$ cat src/rtl/module_captura_pkg.sv
// Shared keypad definitions: key codes, capture FSM states, default operand width.
package pkg_teclado;

    localparam int unsigned DIGITS_DEF = 3;

    localparam logic [3:0] KEY_ACEPTAR = 4'hA;
    localparam logic [3:0] KEY_BORRAR  = 4'hB;
    localparam logic [3:0] KEY_LIMPIAR = 4'hC;

    typedef enum logic [1:0] {
        S_A    = 2'd0,
        S_B    = 2'd1,
        S_DONE = 2'd2
    } captura_state_t;

    // Key codes 0x0-0x9 are decimal digits.
    function automatic logic is_digit(input logic [3:0] key);
        return key <= 4'd9;
    endfunction

endpackage

$ cat src/rtl/module_captura_bcd_shift_reg.sv
// DIGITS-deep packed BCD entry register: push inserts at digit 0, pop drops digit 0.
module bcd_shift_reg #(
    parameter int unsigned DIGITS = 3
) (
    input  logic                            clk,
    input  logic                            rst_in,
    input  logic                            clr,
    input  logic                            push,
    input  logic                            pop,
    input  logic [3:0]                      din,
    output logic [4*DIGITS-1:0]             value,
    output logic [$clog2(DIGITS+1)-1:0]     count
);

    localparam int unsigned W  = 4 * DIGITS;
    localparam int unsigned CW = $clog2(DIGITS + 1);

    // Digit storage; a full register ignores pushes, an empty one ignores pops.
    always_ff @(posedge clk or negedge rst_in) begin
        if (!rst_in) begin
            value <= '0;
            count <= '0;
        end else if (clr) begin
            value <= '0;
            count <= '0;
        end else if (push && (count < CW'(DIGITS))) begin
            value <= (value << 4) | W'(din);
            count <= count + CW'(1);
        end else if (pop && (count != '0)) begin
            value <= value >> 4;
            count <= count - CW'(1);
        end
    end

endmodule

$ cat src/rtl/module_captura.sv
// Assembles two BCD operands from keypad strobes and hands them off with valid/ack.
module module_captura
    import pkg_teclado::*;
#(
    parameter int unsigned DIGITS = DIGITS_DEF
) (
    input  logic                            clk,
    input  logic                            rst_in,
    input  logic [3:0]                      numero,
    input  logic                            save,
    output logic [4*DIGITS-1:0]             op_a,
    output logic [4*DIGITS-1:0]             op_b,
    output logic [4*DIGITS-1:0]             entry,
    output logic [$clog2(DIGITS+1)-1:0]     ndig,
    output logic                            sel_b,
    output logic                            valid,
    input  logic                            ack
);

    localparam int unsigned CW = $clog2(DIGITS + 1);

    captura_state_t state, state_d;
    logic           valid_d, sel_b_d;
    logic           save_q, armed, key_ev;
    logic           push_a, pop_a, push_b, pop_b, clr_all;
    logic [CW-1:0]  cnt_a, cnt_b;

    // A press counts only on a rising save seen after save was low at least once since reset.
    assign key_ev = save & ~save_q & armed;

    // Save edge detector and post-reset arming.
    always_ff @(posedge clk or negedge rst_in) begin
        if (!rst_in) begin
            save_q <= 1'b0;
            armed  <= 1'b0;
        end else begin
            save_q <= save;
            armed  <= armed | ~save;
        end
    end

    // State and handshake registers.
    always_ff @(posedge clk or negedge rst_in) begin
        if (!rst_in) begin
            state <= S_A;
            valid <= 1'b0;
            sel_b <= 1'b0;
        end else begin
            state <= state_d;
            valid <= valid_d;
            sel_b <= sel_b_d;
        end
    end

    // Key decode and next state; clear and ack in S_DONE win over any other key.
    always_comb begin
        state_d = state;
        valid_d = valid;
        sel_b_d = sel_b;
        push_a  = 1'b0;
        pop_a   = 1'b0;
        push_b  = 1'b0;
        pop_b   = 1'b0;
        clr_all = 1'b0;
        if ((key_ev && (numero == KEY_LIMPIAR)) || ((state == S_DONE) && ack)) begin
            clr_all = 1'b1;
            state_d = S_A;
            valid_d = 1'b0;
            sel_b_d = 1'b0;
        end else if (key_ev) begin
            case (state)
                S_A: begin
                    if (is_digit(numero)) begin
                        push_a = 1'b1;
                    end else if (numero == KEY_BORRAR) begin
                        pop_a = 1'b1;
                    end else if (numero == KEY_ACEPTAR) begin
                        state_d = S_B;
                        sel_b_d = 1'b1;
                    end
                end
                S_B: begin
                    if (is_digit(numero)) begin
                        push_b = 1'b1;
                    end else if (numero == KEY_BORRAR) begin
                        pop_b = 1'b1;
                    end else if (numero == KEY_ACEPTAR) begin
                        state_d = S_DONE;
                        valid_d = 1'b1;
                    end
                end
                default: ;
            endcase
        end
    end

    bcd_shift_reg #(.DIGITS(DIGITS)) u_reg_a (
        .clk    (clk),
        .rst_in (rst_in),
        .clr    (clr_all),
        .push   (push_a),
        .pop    (pop_a),
        .din    (numero),
        .value  (op_a),
        .count  (cnt_a)
    );

    bcd_shift_reg #(.DIGITS(DIGITS)) u_reg_b (
        .clk    (clk),
        .rst_in (rst_in),
        .clr    (clr_all),
        .push   (push_b),
        .pop    (pop_b),
        .din    (numero),
        .value  (op_b),
        .count  (cnt_b)
    );

    // Display view of the operand being typed.
    assign entry = (state == S_A) ? op_a : op_b;
    assign ndig  = (state == S_A) ? cnt_a : cnt_b;

endmodule
$ cat config.mk
export PLATFORM = ihp-sg13g2
export DESIGN_NAME = module_captura
export DESIGN_NICKNAME = d
export VERILOG_FILES = /design/src/rtl/module_captura_pkg.sv /design/src/rtl/module_captura_bcd_shift_reg.sv /design/src/rtl/module_captura.sv
export SDC_FILE = /design/constraint.sdc
export NUM_CORES = 1
export LEC_CHECK = 0
export BUFFER_PORTS_ARGS = -buffer_cell sg13g2_buf_2
export CORE_MARGIN = 22
export CORE_UTILIZATION = 60
export CTS_BUF_LIST = sg13g2_buf_8
export DETAILED_ROUTE_END_ITERATION = 8
export HOLD_SLACK_MARGIN = 0.12
export PLACE_DENSITY = 0.88
export SLEW_MARGIN = 40
export SYNTH_ARGS = -nofsm -noshare
export SYNTH_HDL_FRONTEND = slang
export SYNTH_SLANG_ARGS = --single-unit
$ cat constraint.sdc
create_clock -name clk -period 1.8 [get_ports clk]
set_input_delay 0 -clock clk [delete_from_list [all_inputs] [get_ports clk]]
set_output_delay 0 -clock clk [all_outputs]
set_load 0.02 [all_outputs]
==> results of run 1 <==
## repair_timing
item                                   CTS  global route
endpoints found under the hold margin   12             0
hold buffers                             7             0
gates resized for setup                  0             0
## synth_stat cells
library cell	instances
a221oi_1	3
inv_1	29
nand2b_1	6
and3_1	1
a22oi_1	9
or3_1	9
nor2_1	14
nor3_1	3
buf_8	3
or2_1	1
nand3_1	8
a21o_1	2
nor4_1	1
nand2b_2	1
nor2b_2	1
nor4_2	1
buf_2	5
buf_1	5
nand3b_1	4
a21oi_1	5
and2_1	12
dfrbpq_1	34
xnor2_1	2
o21ai_1	42
or2_2	2
or4_1	1
nand2_1	31
mux2_1	1
## power by group through the flow
stage	registers (W)	clock network [W]	logic, W
final	0.00159	0.000586	0.000949
after global routing	0.00162	0.000625	0.00104
after CTS	0.00159	0.000592	0.000961
after detailed placement	0.00159	0	0.000945
after global placement	0.00158	0	0.000925
after floorplan	0.00167	0	0.000427
## area by class of cell
class	instances	area [um^2]	area share (%)
inverters	29	157.9	3.712
repair buffers	72	671.3	15.78
flip-flops and latches	34	1666	39.16
multi-input cells	160	1513	35.58
clock buffers	9	212.3	4.991
clock inverters	6	32.66	0.7679
## per-layer routing
layer	share of wire [%]	up-vias	track usage [%]
Metal3	43	67	11.24
Metal5	0	-	0
Metal2	52	853	21.50
Metal4	5.6	0	0.03339
Metal1	-	957	-
## worst register-to-register path: stages, from the launching register on
cell and delay, ps:
dfrbpq_1 180, nand3b_1 210, nand2b_2 230, a221oi_1 350, buf_1 210, or3_1 110
nand3_1 80
## logic make-up (layout without fill, tap and decap cells)
logic type	Yosys count	after routing	synth area share, %
mux	1	1	0.5201
buf+inv	42	116	8.893
flops	34	34	47.74
compound gates	61	61	17.00
simple gates	96	96	25.02
xor+xnor	2	2	0.8321
## stage by stage
step / setup slack, ps / total power, W / hold WS [ps] / std cells / utilization [%]
2_1_floorplan: 665.2 / 0.002100 / 32.23 / 236 / -
3_3_place_gp: 358.0 / 0.002504 / 105.9 / 288 / 71.49
3_5_place_dp: 343.1 / 0.002536 / 106.4 / 288 / 71.49
4_1_cts: 268.6 / 0.003139 / 198.6 / 310 / 78.08
5_1_grt: 141.4 / 0.003278 / 220.3 / 310 / 78.08
6_report: 221.8 / 0.003121 / 198.3 / 310 / 78.08
## sequential cells by signal (all words and copies together), names as in the netlist
register       cells
u_reg_a.value     12
u_reg_b.value     12
state              2
u_reg_a.count      2
u_reg_b.count      2
armed              1
save_q             1
sel_b              1
valid              1
## cells in the final DEF, fill, tap and decap left out, types with 12 or more instances in the layout
cell type,instances
and2_1,12
buf_1,18
nor2_1,14
o21ai_1,42
dfrbpq_1,34
nand2_1,31
inv_1,35
buf_2,47
## worst paths after layout
path                            slack [ps]      start                to  cells after the start
worst min register to register         280      armed             armed                      1
worst max register to register         290      armed  u_reg_a.value[7]                      6
max in group asynchronous              880     rst_in  u_reg_b.value[6]                      4
worst min-delay path                   200  numero[2]  u_reg_a.value[2]                      4
min in group asynchronous              430     rst_in  u_reg_a.value[5]                      2
worst max-delay path                   220       save  u_reg_a.value[7]                      8
==> metrics.csv, run 1 <==
metric,value,unit
status,finished clean,
Metal4 wire length,438,um
clock skew,1.746,ps
fin crit share,87.68,%
Layout area overhead,21.89,%
DRT iter0 DRCs,142,
H-tree lvl count,3,
Metal2 wire length,4072,um
drt wl/cell,25.31,um
chip width,120.3,um
via count,1877,
Least-Margin Pin Slew,346.9,ps
height of the die,120.3,um
Clock Latency Late Sink,170,ps
Sequential Power Share,50.8,%
clock buffer depth,2,
first-pass GRT wire length,12340,um
vias in the first global route,1870,
yosys warns,1,
Comb pwr share,30.4,%
first drt pass iteration count,4,
Worst slew margin,86.17,%
vias per cell,6.055,
Syn Area/Cell,14.78,um^2
# nets final,314,
root buffer cell,buf_8,
CTS sink cnt,34,
crit-path cells,dlygate4sd3_1 > buf_2 > nand3b_1 > nand2b_2 > a221oi_1 > buf_1 > or3_1 > nand3_1,
io pins,48,
setup TNS,0,ps
gr usage total,7.859,%
total wire length,7846,um
Initial Utilization,64.06,%
Setup Crit Path Kind,in -> reg,
sw power,0.0009607,W
max-fanout violation count,0,
DRC viols,0,
Unique masters post-synth,28,
post-synth top area share,47.74,%
Port Buffer Count,47,
CTS tree,built,
Final min period,1578,ps
Worst path slowest cell,dlygate4sd3_1,
HPWL after DPL,5839,um
Final Setup Violations,0,
Worst VDD drop,9.542,mV
sequential-to-total area share from yosys stat,47.74,%
RSZ-0062 raised after global routing,no,
maximum clock rate,633.6,MHz
post-route cell area,0.004253,mm^2
startpoint types,input pin,
clock network power share,18.8,%
P_leak,104.4,nW
DIE AREA,0.01446,mm^2
# Post-CTS Setup Buffers,0,
CP max FO,7,
total gr overflow,0,
Ant. Diodes,0,
post-placement cell area,0.003894,mm^2
Syn Nets,244,
family with the most delay on the worst path,buffers and inverters,
Slew Limit Fails,0,
largest net degree at the start of global routing,9,
top cell type by total area after synthesis,dfrbpq_1,
CP Buf/Inv Count,3,
"Hold Violations, Final",0,
row count,19,
switching fraction of total power,30.78,%
post-synthesis register bit count,34,
fill cell count,231,
hold crit path type,in -> reg,
tap cells,0,
crit path DAT,1610,ps
Core Box Area,0.005447,mm^2
"CTS clk-pin slew, worst paths",30,ps
number of buffers created by CTS,9,
Pwr per Cell Area,733.9,mW/mm^2
fraction of layout cells with a size suffix above 1,19.68,%
RD Place Congestion,0.4923,
Post-Syn Area,0.003489,mm^2
antenna violations before repair,0,
CP required,1840,ps
delay of the slowest cell on the worst path,350,ps
Int Pwr,0.002160,W
Syn Inst Count,236,
dominant cells by area after synthesis,"dfrbpq_1 (48%), o21ai_1 (11%), nand2_1 (6.4%)",
Detail Route Antenna Nets,0,
crit end category,flip-flop,
max_cap viols,0,
wire length on Metal3,3335,um
Power figures use the tool's default switching activity.
==> inputs of run 2 (changes only) <==
--- a/config.mk
+++ b/config.mk
@@ -9,9 +9,11 @@
 export CORE_MARGIN = 22
 export CORE_UTILIZATION = 60
 export CTS_BUF_LIST = sg13g2_buf_8
+export CTS_CLUSTER_DIAMETER = 200
 export DETAILED_ROUTE_END_ITERATION = 8
 export HOLD_SLACK_MARGIN = 0.12
-export PLACE_DENSITY = 0.88
+export PLACE_DENSITY_LB_ADDON = 0.3
+export RECOVER_POWER = 50
 export SLEW_MARGIN = 40
 export SYNTH_ARGS = -nofsm -noshare
 export SYNTH_HDL_FRONTEND = slang
==> run 2 against run 1 <==
Effect of this change:
- maximum frequency is 2.4% lower
- non-clock buffer count stayed put
- clock power is essentially flat
- sequential share of layout area rose by 0.39 points
- clock skew barely moved
- clock-buffer cell count unchanged
- flip-flop and latch count unchanged
- largest cell class unchanged
==> metrics.csv, run 2 (synthesis results as in run 1) <==
metric,value,unit,change
status,finished clean,,
CP required,1840,ps,about the same
clock buffer depth,2,,unchanged
total power,0.003047,W,-2.4%
Sequential Power Share,51.8,%,+1.0 points
setup TNS,0,ps,unchanged
DIE AREA,0.01446,mm^2,unchanged
first drt pass iteration count,4,,unchanged
via count,1839,,-2.0%
chip width,120.3,um,unchanged
HPWL after DPL,5584,um,-4.4%
total wire length,7232,um,-7.8%
RSZ-0062 raised after global routing,no,,
Core Box Area,0.005447,mm^2,unchanged
gr usage total,7.161,%,-0.70 points
max-fanout violation count,0,,unchanged
Ant. Diodes,0,,unchanged
Slew Limit Fails,0,,unchanged
clock skew,2.016,ps,+0.2698 ps
startpoint types,input pin,,
sw power,0.0009345,W,-2.7%
fraction of layout cells with a size suffix above 1,10.65,%,-9.0 points
height of the die,120.3,um,unchanged
Int Pwr,0.002113,W,-2.2%
Layout area overhead,20.70,%,
WHS,282.3,ps,+84.06 ps
clock network power share,19.2,%,+0.4 points
Worst slew margin,86.21,%,about the same
io pins,48,,unchanged
Worst VDD drop,4.687,mV,-51%
Setup Crit Path Kind,in -> reg,,
maximum clock rate,618.7,MHz,-2.4%
total gr overflow,0,,unchanged
number of buffers created by CTS,9,,unchanged
P_leak,101.7,nW,-2.6%
fill cell count,256,,+11%
crit end category,flip-flop,,
Least-Margin Pin Slew,345.7,ps,-1.199 ps
hold crit path type,reg -> reg,,
# Post-CTS Setup Buffers,0,,unchanged
DRT iter0 DRCs,163,,+15%
H-tree lvl count,3,,unchanged
Detail Route Antenna Nets,0,,unchanged
biggest regs,"u_reg_a.value: 12 flops, u_reg_b.value: 12 flops",,
"Hold Violations, Final",0,,unchanged
CTS tree,built,,
DRC viols,0,,unchanged
"CTS clk-pin slew, worst paths",20,ps,about the same
Comb pwr share,29.1,%,-1.3 points
vias per cell,5.932,,-2.0%
vias in the first global route,1802,,-3.6%
Pwr per Cell Area,723.6,mW/mm^2,-1.4%
post-route cell area,0.004211,mm^2,-0.98%
Port Buffer Count,47,,unchanged
utilization after layout,77.32,%,-0.77 points
antenna violations before repair,0,,unchanged
row count,19,,unchanged
# nets final,314,,unchanged
root buffer cell,buf_8,,
R2R setup slack,270,ps,-20 ps
Initial Utilization,64.06,%,unchanged
switching fraction of total power,30.66,%,-0.12 points
Clock Latency Late Sink,170,ps,about the same
post-placement cell area,0.003886,mm^2,-0.19%
drt wl/cell,23.33,um,-7.8%
RD Place Congestion,0.5098,,+3.6%
post-CTS sizing,0,,unchanged
Final min period,1616,ps,+38.15 ps
CP max FO,8,,+1
fin crit share,89.80,%,+2.1 points
most frequent cells in the layout,"buf_1 (45), o21ai_1 (42), inv_1 (35)",,
CTS sink cnt,34,,unchanged
max_cap viols,0,,unchanged
tap cells,0,,unchanged
first-pass GRT wire length,11330,um,-8.2%
Final Setup Violations,0,,unchanged
"commonest non-fill, non-tap cell in the layout",buf_1,,
crit path DAT,1650,ps,+40 ps
largest net degree at the start of global routing,9,,unchanged
==> run 2: changes by cell type in the layout (fill, tap and decap cells not counted), sizes merged <==
| cell | delta |
|---|---|
| buf | -1 |
| dlygate4sd3 | +1 |
==> run 2: path summary, 6_finish.rpt <==
path,from,end,cells after the start
max,save,u_reg_b.value[7],8
min,armed,armed,1
max reg2reg,armed,u_reg_b.value[7],6
min reg2reg,armed,armed,1
max in group asynchronous,rst_in,valid,4
min in group asynchronous,rst_in,u_reg_a.value[10],2
==> run 2: area by class of cell <==
cell class                      instances  area [um^2]  share of cell area, %
Clock buffer                            9        212.3                  5.041
Inverter                               29        157.9                  3.748
Clock inverter                          6        32.66                 0.7755
Multi-Input combinational cell        160         1513                  35.93
Timing Repair Buffer                   72        629.6                  14.95
Sequential cell                        34         1666                  39.55
==> run 2: worst max-delay path: stages <==
cell and delay, ps:
dlygate4sd3_1 340, buf_1 90, nand3b_1 260, nand2b_2 240
nor3_1 330, buf_1 230, a22oi_1 110, o21ai_1 50
==> run 2: routing by layer <==
layer	up-vias	global-route usage (%)	wire, um
Metal5	-	0	0
Metal4	0	0	311
Metal3	69	11.27	3309
Metal2	810	18.26	3610
Metal1	960	-	-
==> run 2: power by group through the flow <==
| stage | logic (W) | clock network (W) | registers [W] |
|---|---|---|---|
| final | 0.000885 | 0.000585 | 0.00158 |
| after global routing | 0.000968 | 0.000620 | 0.00161 |
| after CTS | 0.000947 | 0.000588 | 0.00158 |
| after detailed placement | 0.000931 | 0 | 0.00159 |
| after global placement | 0.000925 | 0 | 0.00158 |
| after floorplan | 0.000427 | 0 | 0.00167 |
==> run 2: repair_timing <==
item,4_1_cts,5_1_grt
hold buffers,8,0
hold endpoints to repair,16,0
endpoints found under the setup margin,0,0
==> run 2: per-stage QoR <==
step / worst slack (ps) / cells
final: 183.7 / 310
after global placement: 382.4 / 287
after global routing: 41.25 / 310
after floorplan: 665.2 / 236
after CTS: 245.1 / 310
after detailed placement: 330.4 / 287
==> inputs of run 3 (changes only) <==
--- a/config.mk
+++ b/config.mk
@@ -12,7 +12,7 @@
 export CTS_CLUSTER_DIAMETER = 200
 export DETAILED_ROUTE_END_ITERATION = 8
 export HOLD_SLACK_MARGIN = 0.12
-export PLACE_DENSITY_LB_ADDON = 0.3
+export PLACE_DENSITY = 0.95
 export RECOVER_POWER = 50
 export SLEW_MARGIN = 40
 export SYNTH_ARGS = -nofsm -noshare
==> run 3 against run 2 <==
Effect of this change:
- worst setup slack worse by 41 ps
- register-to-register slack lost 50 ps
- global-route usage increased by 0.76 points
- sequential power barely moved
- first-iteration DRC count fell by 5.5%
- hold slack lost 67 ps
- total power is 0.98% higher
- critical endpoint unchanged
- largest cell class unchanged
- largest power group unchanged
- highest routed layer is now Metal5
==> metrics.csv, run 3 (synthesis results as in run 1) <==
metric,value,unit,change
Initial Utilization,64.06,%,unchanged
Sequential Power Share,51.4,%,-0.4 points
first-pass GRT wire length,12440,um,+9.8%
Comb pwr share,29.1,%,about the same
# nets final,313,,-0.32%
CP required,1840,ps,about the same
hold crit path type,in -> reg,,
biggest regs,"u_reg_a.value: 12 flops, u_reg_b.value: 12 flops",,
DIE AREA,0.01446,mm^2,unchanged
fraction of layout cells with a size suffix above 1,11.33,%,+0.68 points
worst r2r src,armed,,
drt wl/cell,25.76,um,+10%
Setup crit start,save,,
via count,1975,,+7.4%
HPWL after DPL,5896,um,+5.6%
Int Pwr,0.002112,W,about the same
total gr overflow,0,,unchanged
clock network power share,19.5,%,+0.3 points
number of buffers created by CTS,9,,unchanged
WHS Endpoint,u_reg_a.value[2],,
hold depth,4,,+3
clock skew,2.295,ps,+0.2799 ps
Worst VDD drop,15.82,mV,+240%
Worst slew margin,83.63,%,-2.6 points
height of the die,120.3,um,unchanged
R2R setup slack,220,ps,-50 ps
"commonest non-fill, non-tap cell in the layout",buf_1,,
post-CTS sizing,0,,unchanged
DRT iter0 DRCs,154,,-5.5%
setup TNS,0,ps,unchanged
Final Setup Violations,0,,unchanged
crit path DAT,1700,ps,+50 ps
CTS sink cnt,34,,unchanged
sequential cell area,0.001666,mm^2,unchanged
crit end category,flip-flop,,
P_leak,104.6,nW,+2.9%
Layout area overhead,20.33,%,
Final min period,1657,ps,+41.06 ps
WHS,215.5,ps,-66.81 ps
sw power,0.0009651,W,+3.3%
Core Box Area,0.005447,mm^2,unchanged
Detail Route Antenna Nets,0,,unchanged
first drt pass iteration count,5,,+1
Clock Latency Late Sink,170,ps,about the same
root buffer cell,buf_8,,
"CTS clk-pin slew, worst paths",30,ps,about the same
Setup Crit Path Kind,in -> reg,,
Ant. Diodes,0,,unchanged
Worst Hold Launch,numero[2],,
most frequent cells in the layout,"buf_1 (43), o21ai_1 (42), inv_1 (35)",,
Worst R2R End,u_reg_b.value[7],,
tap cells,0,,unchanged
Slew Limit Fails,0,,unchanged
switching fraction of total power,31.36,%,+0.70 points
status,finished clean,,
clock buffer depth,2,,unchanged
max_cap viols,0,,unchanged
maximum clock rate,603.4,MHz,-2.5%
DRC viols,0,,unchanged
H-tree lvl count,3,,unchanged
vias per cell,6.392,,+7.7%
max-fanout violation count,0,,unchanged
fill cell count,246,,-3.9%
chip width,120.3,um,unchanged
antenna violations before repair,0,,unchanged
Pwr per Cell Area,732.9,mW/mm^2,+1.3%
fin crit share,92.08,%,+2.3 points
area occupied by multi-input gates,0.001513,mm^2,unchanged
io pins,48,,unchanged
Least-Margin Pin Slew,410.3,ps,+64.68 ps
RSZ-0062 raised after global routing,no,,
largest net degree at the start of global routing,9,,unchanged
CP max FO,8,,unchanged
CTS tree,built,,
startpoint types,input pin,,
Port Buffer Count,47,,unchanged
vias in the first global route,1904,,+5.7%
"Hold Violations, Final",0,,unchanged
RD Place Congestion,0.4971,,-2.5%
row count,19,,unchanged
gr usage total,7.923,%,+0.76 points
total wire length,7961,um,+10%
reg2reg path depth,7,,+1
run 3: per-stage QoR:
stage / util (%) / area (um^2) / power, W / cells / worst slack [ps]
finish: 77.08 / 4199 / 0.003077 / 309 / 142.6
floorplan: - / 3489 / 0.002100 / 236 / 665.2
global route: 77.08 / 4199 / 0.003233 / 309 / 31.46
CTS: 77.98 / 4248 / 0.003153 / 309 / 202.6
detailed placement: 71.39 / 3888 / 0.002533 / 287 / 285.0
global placement: 71.39 / 3888 / 0.002501 / 287 / 373.3
run 3: worst max path at each step:
stage / cells past startpoint / to
finish: 9 / u_reg_b.value[7]
global route: 9 / u_reg_b.value[3]
CTS: 9 / u_reg_a.value[7]
detailed placement: 7 / u_reg_a.value[7]
global placement: 7 / u_reg_a.value[3]
floorplan: 7 / u_reg_b.value[4]
run 3: power groups by stage:
stage | sequential [W] | clock (W) | combinational (W)
2_1_floorplan | 0.00167 | 0 | 0.000427
3_3_place_gp | 0.00158 | 0 | 0.000920
3_5_place_dp | 0.00159 | 0 | 0.000940
4_1_cts | 0.00159 | 0.000605 | 0.000958
5_1_grt | 0.00161 | 0.000634 | 0.000985
6_report | 0.00158 | 0.000600 | 0.000896
run 3: worst max-delay path, cell delays in order:
cell           delay, ps
dlygate4sd3_1        350
buf_2                 90
nand3b_1             170
buf_1                160
or4_1                210
a221oi_1             260
or2_2                190
buf_1                180
o21ai_1               90
run 3: what timing repair did:
item / 4_1_cts / 5_1_grt
endpoints found under the hold margin: 12 / 0
setup buffers: 0 / 0
endpoints found under the setup margin: 0 / 0
hold buffers: 7 / 0
run 3: routing by layer:
layer,global-route usage [%],routed length [um]
Metal3,11.04,3294
Metal4,0.5342,732
Metal2,21.57,3919
Metal5,0,14
run 3: cell type report:
class                      instances  share of cell area, %
sequential                        34                  39.67
timing repair buffer              71                  14.69
multi-input combinational        160                  36.04
clock inverter                     6                 0.7779
clock buffer                       9                  5.056
inverter                          29                  3.760
